## src/rtl/uart_pkg.sv

```systemverilog
// rtl/uart_pkg.sv - shared types, frame constants and bit-timing helpers for the UART transmitter
// Frame shape depends on UART_TX_PARITY_EN (see rtl/uart_tx.sv).
package uart_pkg;

  localparam int DATA_BITS = 8;
  localparam int STOP_BITS = 1;
  localparam int BIT_IDX_W = $clog2(DATA_BITS);

`ifdef UART_TX_PARITY_EN
  localparam int PARITY_BITS = 1;
`else
  localparam int PARITY_BITS = 0;
`endif

  localparam int FRAME_BITS = 1 + DATA_BITS + PARITY_BITS + STOP_BITS;

  typedef enum logic [2:0] {
    ST_IDLE   = 3'd0,
    ST_START  = 3'd1,
    ST_DATA   = 3'd2,
    ST_PARITY = 3'd3,
    ST_STOP   = 3'd4,
    ST_DONE   = 3'd5
  } uart_state_t;

  function automatic int calc_clks_per_bit(input int unsigned clk_freq,
                                           input int unsigned baud_rate);
    return int'(clk_freq / baud_rate);
  endfunction

  // Clamped to 1 so an illegal divider still elaborates far enough to hit the config check.
  function automatic int calc_cnt_width(input int clks_per_bit);
    return (clks_per_bit < 2) ? 1 : $clog2(clks_per_bit);
  endfunction

endpackage

```

## src/rtl/uart_baud_cnt.sv

```systemverilog
// rtl/uart_baud_cnt.sv - bit-period counter, ticks on the last clock of each bit period
// Counts 0..CLKS_PER_BIT-1, wraps on tick, held at zero while clr_i is high.
module uart_baud_cnt #(
  parameter int CLKS_PER_BIT = 10,
  parameter int CNT_W        = 4
) (
  input  logic clk_i,
  input  logic rst_ni,
  input  logic clr_i,
  output logic tick_o
);

  logic [CNT_W-1:0] cnt_q;
  logic [CNT_W-1:0] cnt_d;

  assign tick_o = (cnt_q == CNT_W'(CLKS_PER_BIT - 1));

  always_comb begin
    cnt_d = cnt_q + CNT_W'(1);
    if (clr_i || tick_o) begin
      cnt_d = '0;
    end
  end

  always_ff @(posedge clk_i or negedge rst_ni) begin
    if (!rst_ni) begin
      cnt_q <= '0;
    end else begin
      cnt_q <= cnt_d;
    end
  end

endmodule

```

## src/rtl/uart_tx.sv

```systemverilog
// rtl/uart_tx.sv - UART transmitter, one byte per request as an 8N1 frame with a done pulse
// Define UART_TX_PARITY_EN to insert an even-parity bit between data and stop.
module uart_tx
  import uart_pkg::*;
#(
  parameter int unsigned CLK_FREQ  = 125_000_000,
  parameter int unsigned BAUD_RATE = 115_200
) (
  input  logic       iClk,
  input  logic       iRst,
  input  logic       iTxStart,
  input  logic [7:0] iTxByte,
  output logic       oTxSerial,
  output logic       oTxDone
);

  localparam int CLKS_PER_BIT = calc_clks_per_bit(CLK_FREQ, BAUD_RATE);
  localparam int CNT_W        = calc_cnt_width(CLKS_PER_BIT);
  localparam logic [BIT_IDX_W-1:0] LAST_BIT = BIT_IDX_W'(DATA_BITS - 1);

  generate
    if (CLKS_PER_BIT < 2) begin : g_bad_divider
      $error("uart_tx: CLK_FREQ/BAUD_RATE must be at least 2 clocks per bit");
    end
  endgenerate

  uart_state_t          state_q;
  logic [DATA_BITS-1:0] shift_q;
  logic [BIT_IDX_W-1:0] bit_idx_q;
  logic                 tick;
  logic                 cnt_clr;
`ifdef UART_TX_PARITY_EN
  logic                 parity_q;
`endif

  // Holding the counter in IDLE/DONE makes the first bit period start cleanly at accept.
  assign cnt_clr = (state_q == ST_IDLE) || (state_q == ST_DONE);

  uart_baud_cnt #(
    .CLKS_PER_BIT(CLKS_PER_BIT),
    .CNT_W       (CNT_W)
  ) u_baud_cnt (
    .clk_i (iClk),
    .rst_ni(iRst),
    .clr_i (cnt_clr),
    .tick_o(tick)
  );

  always_ff @(posedge iClk or negedge iRst) begin
    if (!iRst) begin
      state_q   <= ST_IDLE;
      oTxSerial <= 1'b1;
      oTxDone   <= 1'b0;
      shift_q   <= '0;
      bit_idx_q <= '0;
`ifdef UART_TX_PARITY_EN
      parity_q  <= 1'b0;
`endif
    end else begin
      oTxDone <= 1'b0;
      case (state_q)
        ST_IDLE: begin
          oTxSerial <= 1'b1;
          if (iTxStart) begin
            shift_q   <= iTxByte;
            bit_idx_q <= '0;
`ifdef UART_TX_PARITY_EN
            parity_q  <= ^iTxByte;
`endif
            oTxSerial <= 1'b0;
            state_q   <= ST_START;
          end
        end
        ST_START: begin
          if (tick) begin
            oTxSerial <= shift_q[0];
            state_q   <= ST_DATA;
          end
        end
        ST_DATA: begin
          if (tick) begin
            if (bit_idx_q == LAST_BIT) begin
`ifdef UART_TX_PARITY_EN
              oTxSerial <= parity_q;
              state_q   <= ST_PARITY;
`else
              oTxSerial <= 1'b1;
              state_q   <= ST_STOP;
`endif
            end else begin
              // Next level comes from bit 1 because the shift lands on the same edge.
              oTxSerial <= shift_q[1];
              shift_q   <= {1'b0, shift_q[DATA_BITS-1:1]};
              bit_idx_q <= bit_idx_q + BIT_IDX_W'(1);
            end
          end
        end
`ifdef UART_TX_PARITY_EN
        ST_PARITY: begin
          if (tick) begin
            oTxSerial <= 1'b1;
            state_q   <= ST_STOP;
          end
        end
`endif
        ST_STOP: begin
          if (tick) begin
            oTxSerial <= 1'b1;
            oTxDone   <= 1'b1;
            state_q   <= ST_DONE;
          end
        end
        ST_DONE: begin
          oTxSerial <= 1'b1;
          state_q   <= ST_IDLE;
        end
        default: begin
          oTxSerial <= 1'b1;
          state_q   <= ST_IDLE;
        end
      endcase
    end
  end

endmodule

```

## config.mk

```make
export PLATFORM = asap7
export DESIGN_NAME = uart_tx
export DESIGN_NICKNAME = d
export VERILOG_FILES = /design/src/rtl/uart_pkg.sv /design/src/rtl/uart_baud_cnt.sv /design/src/rtl/uart_tx.sv
export SDC_FILE = /design/constraint.sdc
export NUM_CORES = 1
export LEC_CHECK = 0
export ABC_AREA = 1
export ABC_CLOCK_PERIOD_IN_PS = 190
export BUFFER_PORTS_ARGS = -buffer_cell BUFx4_ASAP7_75t_R
export CORE_UTILIZATION = 45
export CORNER = BC
export DETAILED_ROUTE_END_ITERATION = 8
export PLACE_DENSITY_LB_ADDON = 0.15
export SLEW_MARGIN = 5
export SYNTH_ARGS = -nofsm -noshare
export SYNTH_HDL_FRONTEND = slang
export SYNTH_SLANG_ARGS = --single-unit
```

## constraint.sdc

```tcl
# times in ps, capacitances in fF
create_clock -name iClk -period 190 [get_ports iClk]
set_input_delay 9.5 -clock iClk [delete_from_list [all_inputs] [get_ports iClk]]
set_output_delay 9.5 -clock iClk [all_outputs]
set_load 1 [all_outputs]
```

[After elaboration in Yosys (flattened, before gate mapping)]
Index checks and enable logic that the tools add are counted.
Word-level totals
  bits in registers: 27
  word-level logic and storage cells: 50
Cells by class
  add/subtract/negate cells: 2
  eq/ne operators: 12
  multiplexer cells: 23
  reductions and logical operators: 7
Operators with widths (count)
  $mux W3: 8
  $mux W8: 3
  $pmux W8 S2: 1
  $pmux W3 S4: 1
  $add A11 B1 Y11 const B: 1
  $eq A11 B11 Y1 const B: 1
  $mux W11: 1
  $eq A3 B3 Y1 const B: 3
  $mux W1: 7
  $ne A2 B1 Y1 const B: 3
  $ne A2 B2 Y1 const B: 3
  $pmux W3 S2: 1
  $reduce_and A5 Y1: 1
  $pmux W1 S4: 1
  $reduce_and A4 Y1: 1
  $add A3 B1 Y3 const B: 1
  $eq A3 B1 Y1 const B: 1
  $eq A3 B2 Y1 const B: 1
  $logic_not A3 Y1: 1
  $reduce_and A3 Y1: 1
  $logic_or A1 B1 Y1: 2
  $reduce_bool A2 Y1: 1

[Longest topological paths before layout]
Gate-level depths: netlist of run 1.
  depth in word-level cells: 4
  mapped depth: 9

[Modules after synthesis]
Synthesis of run 1 repeated with hierarchy kept, for this count alone.
Unflattened totals
  cell total of the unflattened synthesis: 203
  area, all modules: 28.314 um^2
By module, submodules not included
  uart_tx: times used 1, cells each 134, area each 18.108 um^2, seq. area each 6.065 um^2
  uart_baud_cnt: times used 1, cells each 69, area each 10.206 um^2, seq. area each 4.170 um^2

[Least setup slack after synthesis of run 1]
No wires, ideal clock.
  kind: register to register
  start: reg state_q[0]
  end: reg bit_idx_q[0]
  library setup time: 15.4 ps
  arrival time: 165.7 ps
  data required time: 174.6 ps
  slack: 9.0 ps
  stages on the path, launching flop included: 8
  buffers on the path: 0
  period minus slack after synthesis: 181.0 ps
  cell sequence: DFFASRHQNx1 NAND2x2 NOR2x2 NAND2x2 OAI21x1 INVx2 NAND2x2 OAI21x1
On the way
  longest elaborated chain between the ends: 3
  elaborated cells between the ends (all ways): 8
  those cells by class: eq/ne: 4; mux: 1; reduce/logical: 3
RTL lines
  start: declaration: RTL line uart_tx.sv:27  | uart_state_t state_q;
  start signal: assignment: RTL line uart_tx.sv:51  | state_q <= ST_IDLE;
  start signal: assignment: RTL line uart_tx.sv:71  | state_q <= ST_START;
  start signal: assignment: RTL line uart_tx.sv:77  | state_q <= ST_DATA;
  $eq A3 B2 Y1 / $logic_not A3 Y1 (equally long branches): RTL line uart_tx.sv:61  | case (state_q)
  $ne A2 B2 Y1 (no source line), or another cell as far along
  $reduce_and A4 Y1 (no source line)
  end signal: assignment: RTL line uart_tx.sv:94  | bit_idx_q <= bit_idx_q + BIT_IDX_W'(1);
  end: declaration: RTL line uart_tx.sv:29  | logic [BIT_IDX_W-1:0] bit_idx_q;
Parallel ways exist; a longest one is shown, timed or not.
A chain may end at the register's enable or synchronous reset.

[Worst setup path after layout of run 1]
  start: reg state_q[0]
  end: reg u_baud_cnt.cnt_q[10]
On the way
  longest elaborated chain between the ends: 4
  elaborated cells between the ends (all ways): 5
  those cells by class: eq/ne: 1; mux: 1; reduce/logical: 3
RTL lines
  $eq A3 B3 Y1 / $logic_not A3 Y1 (equally long branches): RTL line uart_tx.sv:37  | assign cnt_clr = (state_q == ST_IDLE) || (state_q == ST_DONE);
  $logic_or A1 B1 Y1 *: RTL line uart_tx.sv:37
  $logic_or A1 B1 Y1 *: RTL line uart_baud_cnt.sv:20  | if (clr_i || tick_o) begin
  $mux W11 *: RTL line uart_baud_cnt.sv:20
  named net u_baud_cnt.cnt_d[10]: RTL line uart_baud_cnt.sv:14  | logic [CNT_W-1:0] cnt_d;
  end signal: assignment: RTL line uart_baud_cnt.sv:29  | cnt_q <= cnt_d;
  end: declaration: RTL line uart_baud_cnt.sv:13  | logic [CNT_W-1:0] cnt_q;
Mark *: on every way through the listed nets, which the timed path passes. The rest lies on a longest branch.

==> flow_metrics.tcl, run 1 <==
set metrics [dict create \
    cp_num_cells 7 \
    wl_per_cell_um 1.289 \
    async_reset_ff_share_pct 100.0 \
    wl_m4_um 19 \
    antenna_cells 0 \
    cts_tree "done" \
    clock-sinks 27 \
    endpoint_kind "flop" \
    grt_usage_pct 5.592 \
    p_leak_nw 15.74 \
    post_drt_via_cell_ratio 5.387 \
    synth.most_common_cell "NOR2x1" \
    crit_fanout 11 \
    core_um2 57.97 \
    synth_area_um2 26.80 \
    maxSlewHeadroom_pct 71.70 \
    synth_ff_type "DFFASRHQNx1" \
    syn_area_per_cell_um2 0.1347 \
    vias 1697 \
    finalHoldViolations 0 \
    cts_max_level 1 \
    synth-seq-cells 27 \
    port_buffers 12 \
    fin_setup_tns_ps 0 \
    rsz0062_at_grt "no" \
    area_growth_pct 20.84 \
    placed_area_um2 31.27 \
    maxSlewViolCount 0 \
    clock_path_buffers 2 \
    grt_use_m4_pct 1.307 \
    yosys_warnings 1 \
    drive_above_1_share_pct 25.10 \
    fin_crit_ps 183.5 \
    drt_iter0_markers 32 \
    routed_wl_um 406 \
    fp.dieW_um 9.716 \
    clock_latency_ps 39 \
    ff2ff_path_depth 7 \
    nets 271 \
    critPathCapture "u_baud_cnt.cnt_q[10]" \
    r2r_start "state_q[0]" \
    cap_violations 0 \
    m3_usage_pct 11.23 \
    rrSetupSlack_ps 6 \
    synth.largest_area_cell "DFFASRHQNx1" \
    routabilityCongestion 0.5430 \
    holdWs_ps 4.619 \
    dieArea_um2 94.40 \
    synth.distinct_cells 24 \
    hp-class "in2async" \
    clk_pin_slew_ps 35 \
    wl_m2_um 182 \
    status "finished clean" \
    dr_wl_m3_um 194 \
    gr-usage-m2_pct 12.94 \
    tightest_slew_ps 90.57 \
    ios 13 \
    first_pass_iters 2 \
    drc 0 \
    power_density_nw_per_um2 33540 \
    synth.top_cell.area_share_pct 38.19 \
    fillers 335 \
    num_rows 28 \
    r2r_end "u_baud_cnt.cnt_q[10]" \
    report.final.setup_viol 0 \
    clock-root-buffer "BUFx2" \
    place_hpwl_um 307.8 \
    grt_most_used_layer "M2" \
    grt_start_max_net_pins 28 \
    crit_start "state_q[0]" \
    cp.required_ps 214 \
    worstSetupPathType "reg2reg" \
    crit_chain "BUFx3, NAND2x2, NOR2x2, INVx1, OAI21x1, OR2x2, AOI21x1" \
    peakVddDrop_mv 7.724 \
    cts-resized-gates 0 \
    cp_top_family "simple AND/OR/NAND/NOR gates" \
    grt_pass1_wl_um 706 \
    antenna_left 0 \
    fin_crit_sh_pct 96.58 \
    synth_area_leaders "DFFASRHQNx1 (38%), OAI21x1 (11%), NOR2x1 (9.1%), NAND2x1 (8.2%), NOR3x1 (4.8%)" \
    start_util_pct 46.23 \
    crit_path_start_kind "flop" \
    worst-path-buf-inv 2 \
    syn_inst 199 \
    final_cell_area_um2 32.38 \
    cp.arrival_ps 207 \
    fin_skew_ps 4.990 \
    grt_pass1_vias 1684 \
    ys_seq_area_share_pct 38.19 \
    die_h_um 9.716 \
    fmax_ghz 5.450 \
    cts_made_buffers 3 \
    p_total_mw 1.086 \
    cp_slowest_stage_delay_ps 44 \
    critPathSlowestCell "DFFASRHQNx1" \
    grt_overflow 0 \
    synthTopCellsByCount "NOR2x1 (28), DFFASRHQNx1 (27), INVx1 (27)" \
]
final cells by class:
class / count / area, µm² / share of cell area [%]
multi-input combinational: 131 / 14.14 / 43.67
inverter: 32 / 1.487 / 4.593
tie: 27 / 1.181 / 3.647
clock buffer: 4 / 0.2916 / 0.9005
sequential: 27 / 10.24 / 31.61
timing repair buffer: 38 / 3.412 / 10.54
tap: 56 / 1.633 / 5.043
worst reg2reg max path: cells and delay by family, from the launching register on:
family	cells	stage delay (ps)
DFF	1	44
and+or+nand+nor	3	66
buffers and inverters	2	33
AOI/OAI and AO/OA	2	28
worst min-delay path by stage:
stage / slack, ps / cells past startpoint / endpoint
floorplan: -16 / 0 / oTxSerial
global placement: 19 / 1 / shift_q[3]
detailed placement: 20 / 1 / shift_q[3]
CTS: 4 / 4 / shift_q[7]
global route: 4 / 4 / shift_q[7]
finish: 5 / 3 / shift_q[3]
where the power goes:
group          leakage [nW]  switching (mW)  total (mW)  internal (mW)
Sequential             2.89          0.0388       0.296          0.257
Combinational          12.7           0.452       0.697          0.245
Clock                 0.174          0.0642      0.0926         0.0284
Total                  15.7           0.555        1.09          0.531
kinds of logic after synthesis:
| group | Yosys count | synth area share [%] |
|---|---|---|
| AND/OR/NAND/NOR | 86 | 34.00 |
| flip-flops | 27 | 38.19 |
| other | 1 | 0.1632 |
| XOR/XNOR | 3 | 1.795 |
| buffers and inverters | 40 | 8.868 |
| AO/OA/AOI/OAI | 42 | 16.97 |
layer usage:
metal | part of all wire [%] | vias to the layer above
M6 | 0 | 0
M7 | 0 | -
M3 | 48 | 51
M1 | - | 711
M4 | 4.7 | 10
M2 | 45 | 925
M5 | 2.5 | 0
stage by stage:
| step | setup WS, ps | utilization, % | instances |
|---|---|---|---|
| 2_1_floorplan | 8.957 | - | 225 |
| 3_3_place_gp | 12.04 | 53.95 | 300 |
| 3_5_place_dp | 10.63 | 53.95 | 300 |
| 4_1_cts | 5.274 | 55.71 | 314 |
| 5_1_grt | 0.1888 | 55.86 | 315 |
| 6_report | 6.498 | 55.86 | 315 |
sequential cells by signal, indices dropped and copies added (netlist names):
register and cells:
state_q 3, shift_q 8, bit_idx_q 3, oTxSerial 1
u_baud_cnt.cnt_q 11, oTxDone 1
cell usage in the layout, fill, tap and decap left out, drive strengths merged:
cell type / n
BUF: 42
INV: 32
NOR2: 30
NAND2: 30
DFFASRHQN: 27
TIEHI: 27
OAI21: 25
AO21: 12
NOR3: 8
AND2: 6
NAND3: 6
AOI21: 5
XOR2: 3
AND3: 3
OR2: 1
AND4: 1
OR4: 1
timing repair:
item | CTS | global route
endpoints found under the setup margin | 0 | 6
hold buffers | 10 | 0
hold endpoints to repair | 35 | 0
setup buffers | 0 | 1
Power figures use the tool's default switching activity.
==> run 2, diff against run 1 <==
--- a/config.mk
+++ b/config.mk
@@ -6,7 +6,7 @@
 export NUM_CORES = 1
 export LEC_CHECK = 0
 export ABC_AREA = 1
-export ABC_CLOCK_PERIOD_IN_PS = 190
+export ABC_CLOCK_PERIOD_IN_PS = 220
 export BUFFER_PORTS_ARGS = -buffer_cell BUFx4_ASAP7_75t_R
 export CORE_UTILIZATION = 45
 export CORNER = BC
==> constraint.sdc (replaced) <==
# times in ps, capacitances in fF
create_clock -name iClk -period 220 [get_ports iClk]
set_input_delay 11 -clock iClk [delete_from_list [all_inputs] [get_ports iClk]]
set_output_delay 11 -clock iClk [all_outputs]
set_load 1 [all_outputs]
==> run 2 against run 1 <==
  * Fmax decreased by 7.3%
  * Cell area decreased by 2.9%
  * Power decreased by 16%
  * Cell count decreased by 3.5%
  * Register-to-register slack improved by 15 ps
  * Via count decreased by 4.5%
  * Global-route usage decreased by 0.080 points
  * Critical endpoint is now u_baud_cnt.cnt_q[9]
  * Largest cell class unchanged
  * Highest routed layer unchanged
==> flow_metrics.tcl, run 2 (synthesized netlist as in run 1, its figures left out) <==
set metrics [dict create \
    status "finished clean" \
    final_common_cell "NOR2x1" \
    cts_made_buffers 3 \
    maxSlewHeadroom_pct 72.54 \
    pwr-share-seq_pct 30.5 \
    clk_pin_slew_ps 36 \
    largest_reg_flops 11 \
    dieArea_um2 94.40 \
    clock_path_buffers 2 \
    grt_usage_pct 5.512 \
    clock-sinks 27 \
    crit_path_start_kind "flop" \
    layout_common_cells "NOR2x1 (28), INVx1 (27), DFFASRHQNx1 (27), TIEHIx1 (27)" \
    detailedPlace.worstSlack_ps 28.64 \
    peakVddDrop_mv 5.039 \
    routed_wl_um 390 \
    drive_above_1_share_pct 21.77 \
    multi_input_area_um2 14.14 \
    fmax_ghz 5.050 \
    nets 260 \
    fin_crit_sh_pct 90.02 \
    die_h_um 9.716 \
    drc 0 \
    area_growth_pct 17.30 \
    tightest_slew_ps 87.87 \
    pwr-share-comb_pct 60.4 \
    regMostFlops "u_baud_cnt.cnt_q" \
    rsz0062_at_grt "no" \
    ios 13 \
    power_density_nw_per_um2 28940 \
    antenna_left 0 \
    fin_skew_ps 3.763 \
    drt_iter0_markers 34 \
    cts_tree "done" \
    clock-root-buffer "BUFx2" \
    post_drt_via_cell_ratio 5.329 \
    vias 1620 \
    cts_max_level 1 \
    grt_overflow 0 \
    port_buffers 12 \
    start_util_pct 46.23 \
    report.final.setup_viol 0 \
    worstSetupPathType "reg2reg" \
    fillers 339 \
    cp.arrival_ps 224 \
    routabilityCongestion 0.5161 \
    fin_crit_ps 198.0 \
    cts_setup_buffers 0 \
    p_total_uw 909.7 \
    fin_setup_tns_ps 0 \
    place_hpwl_um 296 \
    hp-class "in2reg" \
    endpoint_kind "flop" \
    setup_ws_ps 21.96 \
    reg_top3 "u_baud_cnt.cnt_q x11, shift_q x8" \
    first_pass_iters 2 \
    grt_start_max_net_pins 28 \
    antenna_cells 0 \
    cp.required_ps 245 \
    wl_per_cell_um 1.283 \
    clock_latency_ps 39 \
    finalHoldViolations 0 \
    clock_power_share_pct 9.1 \
    fp.dieW_um 9.716 \
    intPower_uw 433.0 \
    p_leak_nw 14.57 \
    num_rows 28 \
    core_um2 57.97 \
    grt_pass1_wl_um 688 \
    register_area_um2 10.24 \
    switching_share_pct 52.40 \
    grt_pass1_vias 1574 \
    rrSetupSlack_ps 22 \
    cap_violations 0 \
    maxSlewViolCount 0 \
    power_switching_uw 476.7 \
    crit_fanout 11 \
]
-- run 2: cell count changes in the layout (fill, tap and decap cells not counted) --
cell / delta
BUFx3: -11
BUFx2: -1
INVx4: +1
-- run 2: cell type report --
cell class / instances / area share (%)
Tie cell: 27 / 3.757
Inverter: 32 / 4.731
Multi-Input combinational cell: 131 / 44.99
Sequential cell: 27 / 32.56
Timing Repair Buffer: 27 / 7.792
Tap cell: 56 / 5.195
Clock inverter: 1 / 0.2783
Clock buffer: 3 / 0.6957
-- run 2: metrics by stage --
step           utilization [%]  hold slack (ps)  cells  area (µm²)
6_report                 54.23            3.981    304       31.43
2_1_floorplan                -           -14.79    225       27.94
5_1_grt                  54.23            2.347    304       31.43
3_5_place_dp             52.44            21.45    290       30.40
3_3_place_gp             52.44            21.32    290       30.40
4_1_cts                  54.23            2.956    304       31.43
-- run 2: power by group through the flow --
stage,clock network (mW),registers (mW),logic [mW]
floorplan,0,0.266,0.527
global placement,0,0.283,0.549
detailed placement,0,0.283,0.549
CTS,0.0859,0.278,0.554
global route,0.0911,0.282,0.579
finish,0.0831,0.277,0.549
-- run 2: critical path, cell delays in order (launching register included) --
cell,delay (ps)
DFFASRHQNx1,72
NAND2x2,23
NOR2x2,15
INVx1,12
OAI21x1,9
OR2x2,34
AOI21x1,15
-- run 2: layer usage --
layer / wire length, µm / vias to the layer above / GRT usage [%]
M1: - / 688 / -
M2: 174 / 886 / 13.12
M3: 194 / 35 / 10.81
M4: 12 / 11 / 1.223
M5: 8 / 0 / 1.671
M6: 0 / 0 / 0
M7: 0 / - / 0
-- run 2: worst paths after layout --
kind,startpoint,endpoint,cells after the start
setup / recovery,state_q[0],u_baud_cnt.cnt_q[9],6
hold / removal,iTxStart,shift_q[7],4
hold reg to reg,shift_q[7],shift_q[7],1
setup reg to reg,state_q[0],u_baud_cnt.cnt_q[9],6
min in group asynchronous,iRst,shift_q[2],3
max in group asynchronous,iRst,oTxSerial,3
-- run 2: timing repair --
| item | CTS | global route |
|---|---|---|
| resized for setup | 0 | 0 |
| endpoints found under the hold margin | 35 | 0 |
| hold buffers | 10 | 0 |
| setup endpoints to repair | 0 | 0 |
